===== config.mk =====
export PLATFORM = ihp-sg13g2
export DESIGN_NAME = jump_motion
export DESIGN_NICKNAME = d
export VERILOG_FILES = /design/src/rtl/jump_pkg.sv /design/src/rtl/jump_parabola.sv /design/src/rtl/jump_motion.sv
export SDC_FILE = /design/constraint.sdc
export NUM_CORES = 1
export LEC_CHECK = 0
export ABC_AREA = 1
export BUFFER_PORTS_ARGS = -buffer_cell sg13g2_buf_2
export CORE_MARGIN = 24
export CORE_UTILIZATION = 45
export CTS_CLUSTER_DIAMETER = 30
export DETAILED_ROUTE_END_ITERATION = 10
export PLACE_DENSITY = 0.66
export SLEW_MARGIN = 20
export SYNTH_ARGS = -nofsm -noshare
export SYNTH_HDL_FRONTEND = slang
export SYNTH_HIERARCHICAL = 1
export SYNTH_SLANG_ARGS = --single-unit

===== constraint.sdc =====
create_clock -name clk -period 3.4 [get_ports clk]
set_clock_uncertainty 0.2 [all_clocks]
set_input_delay 0.68 -clock clk [delete_from_list [all_inputs] [get_ports clk]]
set_output_delay 0.68 -clock clk [all_outputs]
set_load 0.02 [all_outputs]

===== src/rtl/jump_pkg.sv =====
// rtl/jump_pkg.sv - state encoding, default widths and arc constants for jump_motion
package jump_pkg;

  typedef enum logic [2:0] {
    S_IDLE,
    S_LAUNCH,
    S_FLY,
    S_DONE,
    S_HOLD
  } jump_state_t;

  localparam int DEF_PW          = 10;
  localparam int DEF_XW          = 10;
  localparam int DEF_YW          = 8;
  localparam int DEF_DIST_SHIFT  = 2;
  localparam int DEF_MAX_DIST    = 200;
  localparam int DEF_FRAMES_LOG2 = 5;
  localparam int DEF_JUMP_H      = 64;

  // Flight length in ticks.
  function automatic int frames_n(input int fl);
    return 1 << fl;
  endfunction

  // f*(N-f) peaks at N*N/4, so this shift normalises the apex to JUMP_H.
  function automatic int y_shift(input int fl);
    return 2 * fl - 2;
  endfunction

endpackage


===== src/rtl/jump_parabola.sv =====
// rtl/jump_parabola.sv - registered parabolic height y = JUMP_H*f*(N-f) scaled to the apex
module jump_parabola
  import jump_pkg::*;
#(
  parameter int YW          = DEF_YW,
  parameter int FRAMES_LOG2 = DEF_FRAMES_LOG2,
  parameter int JUMP_H      = DEF_JUMP_H
) (
  input  logic                 clk,
  input  logic                 rst,
  input  logic                 clr,
  input  logic [FRAMES_LOG2:0] f,
  output logic [YW-1:0]        y_off
);

  localparam int FW  = FRAMES_LOG2 + 1;
  localparam int N   = frames_n(FRAMES_LOG2);
  localparam int PRW = YW + 2 * FW + 1;

  logic [FW-1:0]  f_rem;
  logic [PRW-1:0] prod;

  // Full-width product; only the final shift narrows the result.
  assign f_rem = FW'(N) - f;
  assign prod  = PRW'(JUMP_H) * PRW'(f) * PRW'(f_rem);

  always_ff @(posedge clk) begin
    if (!rst) begin
      y_off <= '0;
    end else if (clr) begin
      y_off <= '0;
    end else begin
      y_off <= YW'(prod >> y_shift(FRAMES_LOG2));
    end
  end

endmodule


===== src/rtl/jump_motion.sv =====
// rtl/jump_motion.sv - jump responder: press-to-distance, parabolic arc, landing pulse
// Optional sprite spin phase enabled by defining JUMP_MOTION_SPIN_EN.
module jump_motion
  import jump_pkg::*;
#(
  parameter int PW          = DEF_PW,
  parameter int XW          = DEF_XW,
  parameter int YW          = DEF_YW,
  parameter int DIST_SHIFT  = DEF_DIST_SHIFT,
  parameter int MAX_DIST    = DEF_MAX_DIST,
  parameter int FRAMES_LOG2 = DEF_FRAMES_LOG2,
  parameter int JUMP_H      = DEF_JUMP_H
) (
  input  logic          clk,
  input  logic          rst,
  input  logic          jump_En,
  input  logic [PW-1:0] press_cnt,
  input  logic          tick,
  output logic [XW-1:0] x_off,
  output logic [YW-1:0] y_off,
  output logic          busy,
  output logic          jump_fin,
  output logic [XW-1:0] land_x,
  output logic [2:0]    spin_phase
);

  localparam int N  = frames_n(FRAMES_LOG2);
  localparam int FW = FRAMES_LOG2 + 1;
  localparam int AW = XW + FRAMES_LOG2;

  jump_state_t   state, state_n;
  logic [FW-1:0] f, f_n;
  logic [AW-1:0] acc;
  logic [XW-1:0] d;
  logic [PW-1:0] dist_raw;
  logic [XW-1:0] dist_clamped;
  logic          clr;
  logic          fly_tick;

  assign dist_raw     = press_cnt >> DIST_SHIFT;
  assign dist_clamped = (int'(dist_raw) > MAX_DIST) ? XW'(MAX_DIST) : XW'(dist_raw);

  always_ff @(posedge clk) begin
    if (!rst) begin
      state <= S_IDLE;
    end else begin
      state <= state_n;
    end
  end

  // clr zeroes the arc both on a fresh launch and when the controller aborts.
  always_comb begin
    state_n  = state;
    clr      = 1'b0;
    fly_tick = 1'b0;
    case (state)
      S_IDLE: begin
        if (jump_En) state_n = S_LAUNCH;
      end
      S_LAUNCH: begin
        clr     = 1'b1;
        state_n = jump_En ? S_FLY : S_IDLE;
      end
      S_FLY: begin
        if (!jump_En) begin
          clr     = 1'b1;
          state_n = S_IDLE;
        end else if (tick) begin
          fly_tick = 1'b1;
          if (f == FW'(N - 1)) state_n = S_DONE;
        end
      end
      S_DONE: begin
        state_n = S_HOLD;
      end
      S_HOLD: begin
        if (!jump_En) state_n = S_IDLE;
      end
      default: begin
        state_n = S_IDLE;
      end
    endcase
  end

  assign f_n = clr ? '0 : (fly_tick ? f + FW'(1) : f);

  always_ff @(posedge clk) begin
    if (!rst) begin
      f        <= '0;
      acc      <= '0;
      d        <= '0;
      x_off    <= '0;
      busy     <= 1'b0;
      jump_fin <= 1'b0;
      land_x   <= '0;
    end else begin
      f        <= f_n;
      busy     <= (state_n == S_LAUNCH) || (state_n == S_FLY) || (state_n == S_DONE);
      jump_fin <= (state_n == S_DONE);
      if (state_n == S_DONE) land_x <= d;
      if (state == S_LAUNCH) d <= dist_clamped;
      // x_off trails acc by one cycle, matching the parabola register.
      if (clr) begin
        acc   <= '0;
        x_off <= '0;
      end else begin
        if (fly_tick) acc <= acc + AW'(d);
        if ((state == S_FLY) || (state == S_DONE)) x_off <= XW'(acc >> FRAMES_LOG2);
      end
    end
  end

  jump_parabola #(
    .YW         (YW),
    .FRAMES_LOG2(FRAMES_LOG2),
    .JUMP_H     (JUMP_H)
  ) u_parabola (
    .clk  (clk),
    .rst  (rst),
    .clr  (clr),
    .f    (f),
    .y_off(y_off)
  );

`ifdef JUMP_MOTION_SPIN_EN
  always_ff @(posedge clk) begin
    if (!rst) begin
      spin_phase <= 3'd0;
    end else if (state_n == S_FLY) begin
      spin_phase <= 3'(f_n >> (FRAMES_LOG2 - 3));
    end else begin
      spin_phase <= 3'd0;
    end
  end
`else
  assign spin_phase = 3'd0;
`endif

endmodule

==> metrics.md, run 1 <==
| Metric | Value |
|---|---|
| Clock sink count | 59 |
| Mapped Cells | 409 |
| DR iter-0 viols | 124 |
| Max-fanout violation count | 1 |
| Crit path max fanout | 8 |
| Ys Warns | 4 |
| Post-synthesis sequential area ratio | roughly half |
| Setup_tns | 0 ps |
| Final nets | 546 |
| Clk root buf | buf_4 |
| CTS Buffer Depth | 2 |
| DRC | 0 |
| IO Port Bufs | 38 |
| Tmin final | 1880 ps |
| Leakage | 366 nW |
| Die width | 163 um |
| Antenna violations before repair | 0 |
| Starting Density | about 47% |
| Clk Latency, worst-skew pair | 330 ps |
| Fmax | between 500 and 600 MHz |
| CTS tree | done |
| Worst slack, placed | 1230 ps |
| PwrDens | 219 nW/um2 |
| Final Cycle Share | 55.4% |
| Pin slew with the least headroom to its limit | 254 ps |
| Layout cell share with drive strength beyond 1 | 13.6% |
| Unrepaired setup endpoints after global routing | no |
| GRT Total Usage | 5.50% |
| Crit end category | flop |
| Post-layout util | 57.1% |
| Row count | 29 |
| Clock-pin slew on the worst setup and hold paths | around 30 ps |
| DR vias | 2736 |
| Post-Route WL | 10.1 mm |
| Critical path arrival | 1890 ps |
| Via/cell ratio | 5.11 |
| Hold Fails Final Rpt | 0 |
| First-pass GRT wire length | roughly 17 mm |
| Post-DP Area | 6730 um2 |
| TAP cells | 0 |
| Cell area after synthesis | 5920 um2 |
| Die area | 26500 um2 |
| VDD IR-drop max | 6.17 mV |
| CP startpoint kind | flop |
| Area grow syn2layout | 20.8% |
| Post-synth cell types | 31 |
| Slew margin rel. | 89.9% |
| Overall power | 1.57 mW |
| Routed len/inst | ~19 um |
| # Post-CTS Setup Buffers | 0 |
| Grt ovf | 0 |
| Slew Viols, Final | 0 |
| Syn Area/Cell | 14.5 um2 |
| Failing checks | fanout limit |
| Flip-flop and latch count after synthesis | 59 |
| Antenna Cells | 0 |
| PostCTS Resize Cnt | 0 |
| Final setup margin | 1520 ps |
| GP Congestion | 0.518 |
| Final instance area | 7150 um2 |
| CTS Buf Count | 17 |
| Vias in the first global route | 2757 |
| Most frequent cells in the layout | 81 x nand2_1, 59 x dfrbpq_1, 59 x tiehi |
| Core area | ~13000 um2 |
| Ys flop type | dfrbpq_1 |
| Commonest non-fill, non-tap cell in the layout | nand2_1 |
| Die Y-Extent | 163 um |
| CTS H-Tree Depth | 4 |
| Kind of critical path | reg2reg |
| First-pass iteration count of the detailed router | 4 |
| Worst min path class | reg2reg |
| Final ANT Viol Nets | 0 |
| Largest net degree at the start of global routing | 17 |
| MaxCap Viol Count | 0 |
| Status | finished, violations left |
| IO Pins | 47 |
| Req. time, crit path | about 3400 ps |
| Final setup violation count | 0 |
| Hpwl dp | 8.22 mm |
| Hold buffers post-CTS | 0 |
[routing by layer]
layer,global-route usage [%],up-vias,part of all wire [%],wire length (um)
Metal5,0,-,0,0
Metal4,0,0,1.0,105
Metal3,8.57,37,44,4480
Metal2,14.0,1140,55,5560
Metal1,-,1559,-,-
[final cells by class]
class,count,area [um2]
Fill cell,699,5380
Sequential cell,59,2890
Multi-Input combinational cell,291,2650
Timing Repair Buffer,57,483
Tie cell,65,472
Clock buffer,17,392
Inverter,41,229
Clock inverter,5,27.2
[power breakdown]
group	internal [mW]	switching (mW)
Sequential	0.951	0.00590
Combinational	0.0177	0.0426
Clock	0.358	0.192
[critical path, stage by stage (launching register included)]
cell	delay [ps]
dfrbpq_1	200
inv_2	40
nor2_2	100
inv_2	100
nor2_2	90
nand3_1	150
nor2b_2	100
nand2_1	90
nor2b_2	90
nand2_2	70
nor2_2	70
inv_2	40
nor2_2	70
buf_1	180
o21ai_1	90
a21oi_1	70
[worst paths after layout]
path / startpoint / to / slack [ps] / depth (start not counted)
worst min-delay path: x_off[8] / x_off[8] / 100 / 2
worst max register to register: state[1] / land_x[6] / 1520 / 15
worst min register to register: x_off[8] / x_off[8] / 100 / 2
worst max-delay path: state[1] / land_x[6] / 1520 / 15
[sequential cells by signal, summed over array words and instances (netlist names)]
name              cells
f                     6
jump_fin              1
d                     8
busy                  1
u_parabola/y_off      7
x_off                10
state                 3
acc                  15
land_x                8
[cell usage after synthesis, types with 3 or more instances]
cell       n  share of area [%]
o21ai_1   30                4.6
nand2_2    6                1.1
nor2b_1   10                1.5
nor2_1    30                3.7
xor2_1     8                2.0
nand4_1    4               0.74
nand2b_1   4               0.61
nand3_1   22                3.4
nand2_1   81                9.9
buf_1     12                1.5
inv_1     38                3.5
xnor2_1   18                4.4
dfrbpq_1  59                 49
nor2_2     5               0.92
a22oi_1    3               0.55
and2_1     3               0.46
nor3_1     9                1.4
a21oi_1   47                7.2
inv_2      3               0.37
[kinds of logic (layout without fill, tap and decap cells)]
family                 after synthesis  count (layout)  synth area share [%]
XOR/XNOR                            26              26                  6.38
flip-flops                          59              59                  48.8
buffers and inverters               55             120                  5.82
AND/OR/NAND/NOR                    183             183                  25.7
AO/OA/AOI/OAI                       82              82                  12.8
other                                4              65                 0.491
[per-stage QoR]
step                hold slack (ps)  cells
CTS                             104    535
global placement               89.0    513
global route                    119    535
detailed placement             92.9    513
floorplan                      75.4    470
finish                         98.5    535
No activity file was read; power rests on OpenSTA's default activity.
==> run 2: changes to the inputs <==
- PLACE_DENSITY: 0.66 -> 0.69
- clock period: 3.4 -> 1.5 ns (I/O delays scaled with it)
==> run 2 against run 1 <==
The run ends with fanout limit, setup timing unresolved. Core utilization increased by 10 points. Flip-flop and latch count unchanged. Maximum frequency grew 13%. Routed wire length increased by 18%. Final area is 18% higher. Largest cell class unchanged. Highest routed layer is now Metal5.
==> metrics.md, run 2 (synthesized netlist as in run 1, its figures left out) <==
| Metric | Value |
|---|---|
| Status | finished, violations left |
| Failing checks | fanout limit, setup timing |
| Reg2Reg Depth | 14 (-1) |
| Tmin final | 1670 ps (-211 ps) |
| Largest register FFs | 15 (unchanged) |
| Clk root buf | buf_4 |
| Wire length on Metal3 | 4.86 mm (+8.6%) |
| Critical path arrival | 1690 ps (-200 ps) |
| Final nets | 655 (+20%) |
| Crit path max fanout | 6 (-2) |
| Core area | 12500 um2 (unchanged) |
| Flop-to-flop setup slack | -170 ps (-1690 ps) |
| Clk Latency, worst-skew pair | 330 ps (about the same) |
| Hold Fails Final Rpt | 0 (unchanged) |
| CP startpoint kind | flop |
| Slew Viols, Final | 0 (unchanged) |
| Crit end category | flop |
| Most frequent cells in the layout | 114 x buf_1, 65 x nand2_1, 59 x tiehi |
| Clock sink count | 59 (unchanged) |
| IO Port Bufs | 38 (unchanged) |
| Area grow syn2layout | 41.9% |
| Die area | 26500 um2 (unchanged) |
| Row count | 29 (unchanged) |
| Worst min path class | in2reg |
| Max-fanout violation count | 1 (unchanged) |
| Leakage | 308 nW (-16%) |
| Unrepaired setup endpoints after global routing | yes |
| Hold Crit Depth | 4 (+2) |
| Hold path endpoint | state[1] |
| Clock-pin slew on the worst setup and hold paths | 30 ps (about the same) |
| CTS Buffer Depth | 2 (unchanged) |
| WL Metal4 | 402 um (+280%) |
| CTS Buf Count | 17 (unchanged) |
| GP Congestion | 0.507 (-2.1%) |
| Worst flop-to-flop path endpoint | u_parabola/y_off[4] |
| Kind of critical path | reg2reg |
| CTS tree | done |
| Final ANT Viol Nets | 0 (unchanged) |
| First-pass GRT wire length | 18.9 mm (+14%) |
| DR vias | 3163 (+16%) |
| Antenna violations before repair | 0 (unchanged) |
| DR iter-0 viols | 150 (+21%) |
| CTS H-Tree Depth | 4 (unchanged) |
| Antenna Cells | 0 (unchanged) |
| First-pass iteration count of the detailed router | 4 (unchanged) |
| Fmax | 598 MHz (+13%) |
| Pin slew with the least headroom to its limit | 212 ps (-42.0 ps) |
| Largest registers | acc: 15 flops, x_off: 10 flops |
| Starting Density | 47.3% (unchanged) |
| GRT Total Usage | 6.31% (+0.82 points) |
| PwrDens | 444 nW/um2 (+100%) |
| Final setup violation count | 16 (+16) |
| IO Pins | 47 (unchanged) |
| Worst slack, placed | -162 ps (-1390 ps) |
| Final Cycle Share | 112% (+56 points) |
| Largest net degree at the start of global routing | 17 (unchanged) |
| Layout cell share with drive strength beyond 1 | 20.0% (+6.4 points) |
| Commonest non-fill, non-tap cell in the layout | buf_1 |
| Req. time, crit path | 1520 ps (-1880 ps) |
| Grt ovf | 0 (unchanged) |
| VDD IR-drop max | 9.38 mV (+52%) |
| DRC | 0 (unchanged) |
| Worst r2r src | f[1] |
| Via/cell ratio | 4.84 (-5.4%) |
| Routed len/inst | 18.2 um (-3.8%) |
| Hold_sp | jump_En |
| Die width | 163 um (unchanged) |
| Slew margin rel. | 91.6% (+1.7 points) |
| Fill count | 633 (-9.4%) |
| Vias in the first global route | 3101 (+12%) |
| Final setup margin | -173 ps (-1690 ps) |
| Largest register by flop count | acc |
| Die Y-Extent | 163 um (unchanged) |
| TAP cells | 0 (unchanged) |
| Post-layout util | 67.1% (+10 points) |
| MaxCap Viol Count | 0 (unchanged) |
| Metal2 WL | 6.65 mm (+20%) |
| Hpwl dp | 8.79 mm (+6.9%) |
| Post-Route WL | 11.9 mm (+18%) |
## run 2: changes by cell type in the layout (fill, tap and decap cells not counted), moves of 5 or more
cell,delta
dlygate4sd3_1,+8
buf_8,+8
buf_2,+6
dfrbpq_2,+5
a21oi_2,+6
a21oi_1,-6
nor2_2,+6
nand2_1,-16
nand2_2,+16
dfrbpq_1,-5
nor2_1,-6
buf_1,+95
## run 2: worst max-delay path, stage by stage, from the launching register on
cell	delay, ps
dfrbpq_2	210
nor2_2	90
xnor2_1	180
nand3_1	190
nand2_2	70
nand2_2	50
nand2_2	40
nand2_2	80
buf_2	100
buf_1	60
nand3_1	40
inv_1	40
a21oi_2	60
nand2_2	60
nor2b_2	90
## run 2: area by class of cell
cell class | instances | area (um2) | area share [%]
multi-input combinational | 291 | 2790 | 33.2
timing repair buffer | 166 | 1500 | 17.9
clock inverter | 5 | 27.2 | 0.324
tie | 65 | 472 | 5.62
inverter | 41 | 247 | 2.94
clock buffer | 27 | 464 | 5.53
sequential | 59 | 2900 | 34.5
## run 2: worst max path at each step
stage,from,slack (ps),cells past startpoint,to
after floorplan,state[1],-80,15,land_x[6]
after global placement,f[0],-70,13,u_parabola/y_off[3]
after detailed placement,f[0],-160,13,u_parabola/y_off[4]
after CTS,f[0],-130,12,u_parabola/y_off[4]
after global routing,state[1],-290,15,land_x[2]
final,f[1],-170,14,u_parabola/y_off[4]
## run 2: stage by stage
step / TNS [ps] / power, mW / instance area (um2) / hold WS, ps / instances
after detailed placement: -1300 / 2.34 / 7310 / 89.7 / 587
after floorplan: -381 / 2.28 / 6390 / 75.4 / 470
after CTS: -891 / 3.75 / 8120 / 44.1 / 645
final: -1760 / 3.73 / 8400 / 55.6 / 654
after global placement: -408 / 2.33 / 7310 / 87.7 / 587
after global routing: -4300 / 3.88 / 8400 / 56.3 / 654
## run 2: layer usage
layer	track usage [%]	up-vias	part of all wire (%)
Metal1	-	1786	-
Metal2	16.6	1320	56
Metal3	9.46	55	41
Metal4	0	2	3.4
Metal5	0	-	0.15
## run 2: what timing repair did
| item | 4_1_cts | 5_1_grt |
|---|---|---|
| gates cloned | 0 | 0 |
| gates resized for setup | 12 | 45 |
| hold buffers | 8 | 0 |
| endpoints found under the hold margin | 8 | 0 |
| pin swaps | 13 | 28 |
| endpoints found under the setup margin | 19 | 43 |
| setup buffers | 18 | 14 |
## run 2: report_power, final
part / total, mW / internal, mW / switching, mW
Sequential: 2.17 / 2.16 / 0.00964
Combinational: 0.188 / 0.0749 / 0.113
Clock: 1.38 / 0.887 / 0.493
==> run 3: changes to the inputs <==
- CORE_UTILIZATION: 45 -> 40
- PLACE_DENSITY: 0.69 -> unset
- SKIP_LAST_GASP: unset -> 1
- clock period: 1.5 -> 1.65 ns (I/O delays scaled with it)
==> run 3 against run 2 <==
Clock power is 17% lower. The flow still finishes with violations (fanout limit, setup timing). Maximum frequency is 0.45% higher. Critical path depth is 1 lower. Global-route usage is 1.0 points lower. Largest power group unchanged.
==> metrics.md, run 3 (synthesized netlist as in run 1, its figures left out) <==
| Metric | Value |
|---|---|
| IO Pins | 47 (unchanged) |
| Clock-pin slew on the worst setup and hold paths | 30 ps (about the same) |
| Layout cell share with drive strength beyond 1 | 18.2% (-1.8 points) |
| First-pass iteration count of the detailed router | 4 (unchanged) |
| Slew Viols, Final | 0 (unchanged) |
| VDD IR-drop max | 22.0 mV (+130%) |
| Status | finished, violations left |
| Largest register FFs | 15 (unchanged) |
| Worst slack, placed | -115 ps (+47.6 ps) |
| Hold_sp | press_cnt[9] |
| Crit end category | flop |
| Most frequent cells in the layout | 71 x nand2_1, 63 x buf_1, 59 x tiehi |
| GRT Total Usage | 5.27% (-1.0 points) |
| Post-Route WL | 10.8 mm (-9.2%) |
| CTS tree | done |
| Clock sink count | 59 (unchanged) |
| PwrDens | 422 nW/um2 (-5.1%) |
| Worst flop-to-flop path endpoint | u_parabola/y_off[5] |
| Failing checks | fanout limit, setup timing |
| Max-fanout violation count | 1 (unchanged) |
| Area grow syn2layout | 30.8% |
| CTS H-Tree Depth | 4 (unchanged) |
| Row count | 31 (+6.9%) |
| Clk Latency, worst-skew pair | 330 ps (about the same) |
| Antenna violations before repair | 0 (unchanged) |
| Largest net degree at the start of global routing | 17 (unchanged) |
| Post-DP Area | 6930 um2 (-5.2%) |
| First-pass GRT wire length | 17.5 mm (-7.5%) |
| Final ANT Viol Nets | 0 (unchanged) |
| Worst r2r src | f[1] |
| Post-layout util | 54.4% (-13 points) |
| Die width | 170 um (+4.3%) |
| DR iter-0 viols | 133 (-11%) |
| Leakage | 441 nW (+43%) |
| Worst path top cell family by delay | simple AND/OR/NAND/NOR gates |
| Hpwl dp | 8.36 mm (-4.8%) |
| Vias in the first global route | 2996 (-3.4%) |
| Unrepaired setup endpoints after global routing | yes |
| Routed len/inst | 18.3 um (+0.28%) |
| Final setup violation count | 1 (-15) |
| Final Cycle Share | 101% (-11 points) |
| Worst min path class | in2reg |
| Largest registers | acc: 15 flops, x_off: 10 flops |
| CTS Buf Count | 17 (unchanged) |
| Die area | 28800 um2 (+8.7%) |
| Slew margin rel. | 91.3% (-0.29 points) |
| Largest register by flop count | acc |
| Slowest CP cell | dfrbpq_2 |
| IO Port Bufs | 38 (unchanged) |
| Via/cell ratio | 5.09 (+5.2%) |
| GP Congestion | 0.534 (+5.3%) |
| Reg2Reg Depth | 13 (-1) |
| Kind of critical path | reg2reg |
| Most frequent CP cell | nand2_2 |
| Final instance area | 7740 um2 (-7.8%) |
| Crit path cell chain | nor2_2 -> xnor2_1 -> buf_2 -> nand3_1 -> nand2_2 -> nand2_2 -> nand2_2 -> nand2_2 -> buf_1 -> nand3_1 -> a21oi_2 -> xnor2_1 -> a21oi_2 |
| Core area | 14200 um2 (+14%) |
| DR vias | 3011 (-4.8%) |
| Hold Fails Final Rpt | 0 (unchanged) |
| Crit path buffers/inverters | 2 (-1) |
| Tmin final | 1670 ps (-7.49 ps) |
| Final setup margin | -15.6 ps (+157 ps) |
| Max stage delay on crit path | 220 ps (about the same) |
| Critical path arrival | 1670 ps (-20 ps) |
| Die Y-Extent | 170 um (+4.3%) |
| Pin slew with the least headroom to its limit | 219 ps (+7.23 ps) |
| Commonest non-fill, non-tap cell in the layout | nand2_1 |
| Hold Crit Depth | 3 (-1) |
| Final nets | 603 (-7.9%) |
| Clk root buf | buf_4 |
| Antenna Cells | 0 (unchanged) |
| Starting Density | 41.6% (-5.7 points) |
| WHS | 19.1 ps (-36.5 ps) |
| Req. time, crit path | 1660 ps (+140 ps) |
| TAP cells | 0 (unchanged) |
| Hold path endpoint | d[7] |
| CTS Buffer Depth | 2 (unchanged) |
| Crit path max fanout | 7 (+1) |
| MaxCap Viol Count | 0 (unchanged) |
| Flop-to-flop setup slack | -20 ps (+160 ps) |
| Grt ovf | 0 (unchanged) |
| Fmax | 600 MHz (+0.45%) |
| CP startpoint kind | flop |
| DRC | 0 (unchanged) |
==> run 3: metal layers <==
layer	wire length, um	vias up	track usage, %
Metal5	0	-	0
Metal4	249	0	0
Metal3	4990	61	9.02
Metal2	5590	1274	12.4
Metal1	-	1676	-
==> run 3: layout make-up <==
type	instances	area, um2
clock buffer	17	392
clock inverter	5	27.2
fill	817	6490
inverter	41	236
multi-input combinational	291	2720
sequential	59	2900
tie	65	472
timing repair buffer	114	991
==> run 3: worst max-delay path by stage <==
stage / slack (ps) / end / start / depth (start not counted)
floorplan: 40 / land_x[6] / state[1] / 15
global placement: 0.3 / u_parabola/y_off[5] / f[0] / 9
detailed placement: -110 / u_parabola/y_off[5] / f[0] / 9
CTS: -0.6 / u_parabola/y_off[5] / f[0] / 11
global route: -130 / u_parabola/y_off[3] / f[1] / 13
finish: -20 / u_parabola/y_off[5] / f[1] / 13
==> run 3: stage by stage <==
stage	power (mW)	TNS, ps	cells
3_5_place_dp	2.12	-310	539
6_report	3.27	-15.6	592
4_1_cts	3.29	-0.617	576
5_1_grt	3.39	-1200	592
3_3_place_gp	2.11	0	539
2_1_floorplan	2.07	0	470
==> run 3: worst min-delay path, cell delays in order <==
cell	delay, ps
buf_2	60
o21ai_1	90
a21oi_1	40
==> run 3: repair_timing <==
action | 4_1_cts | 5_1_grt
pin swaps | 12 | 14
hold endpoints to repair | 5 | 0
setup buffers | 10 | 16
cloned | 0 | 0
gates resized for setup | 10 | 21
hold buffers | 5 | 0
endpoints found under the setup margin | 3 | 20
==> run 3: where the power goes <==
group          total, mW  internal, mW  switching [mW]
Combinational      0.141        0.0487          0.0921
Sequential          1.97          1.96          0.0101
Clock               1.15         0.738           0.414
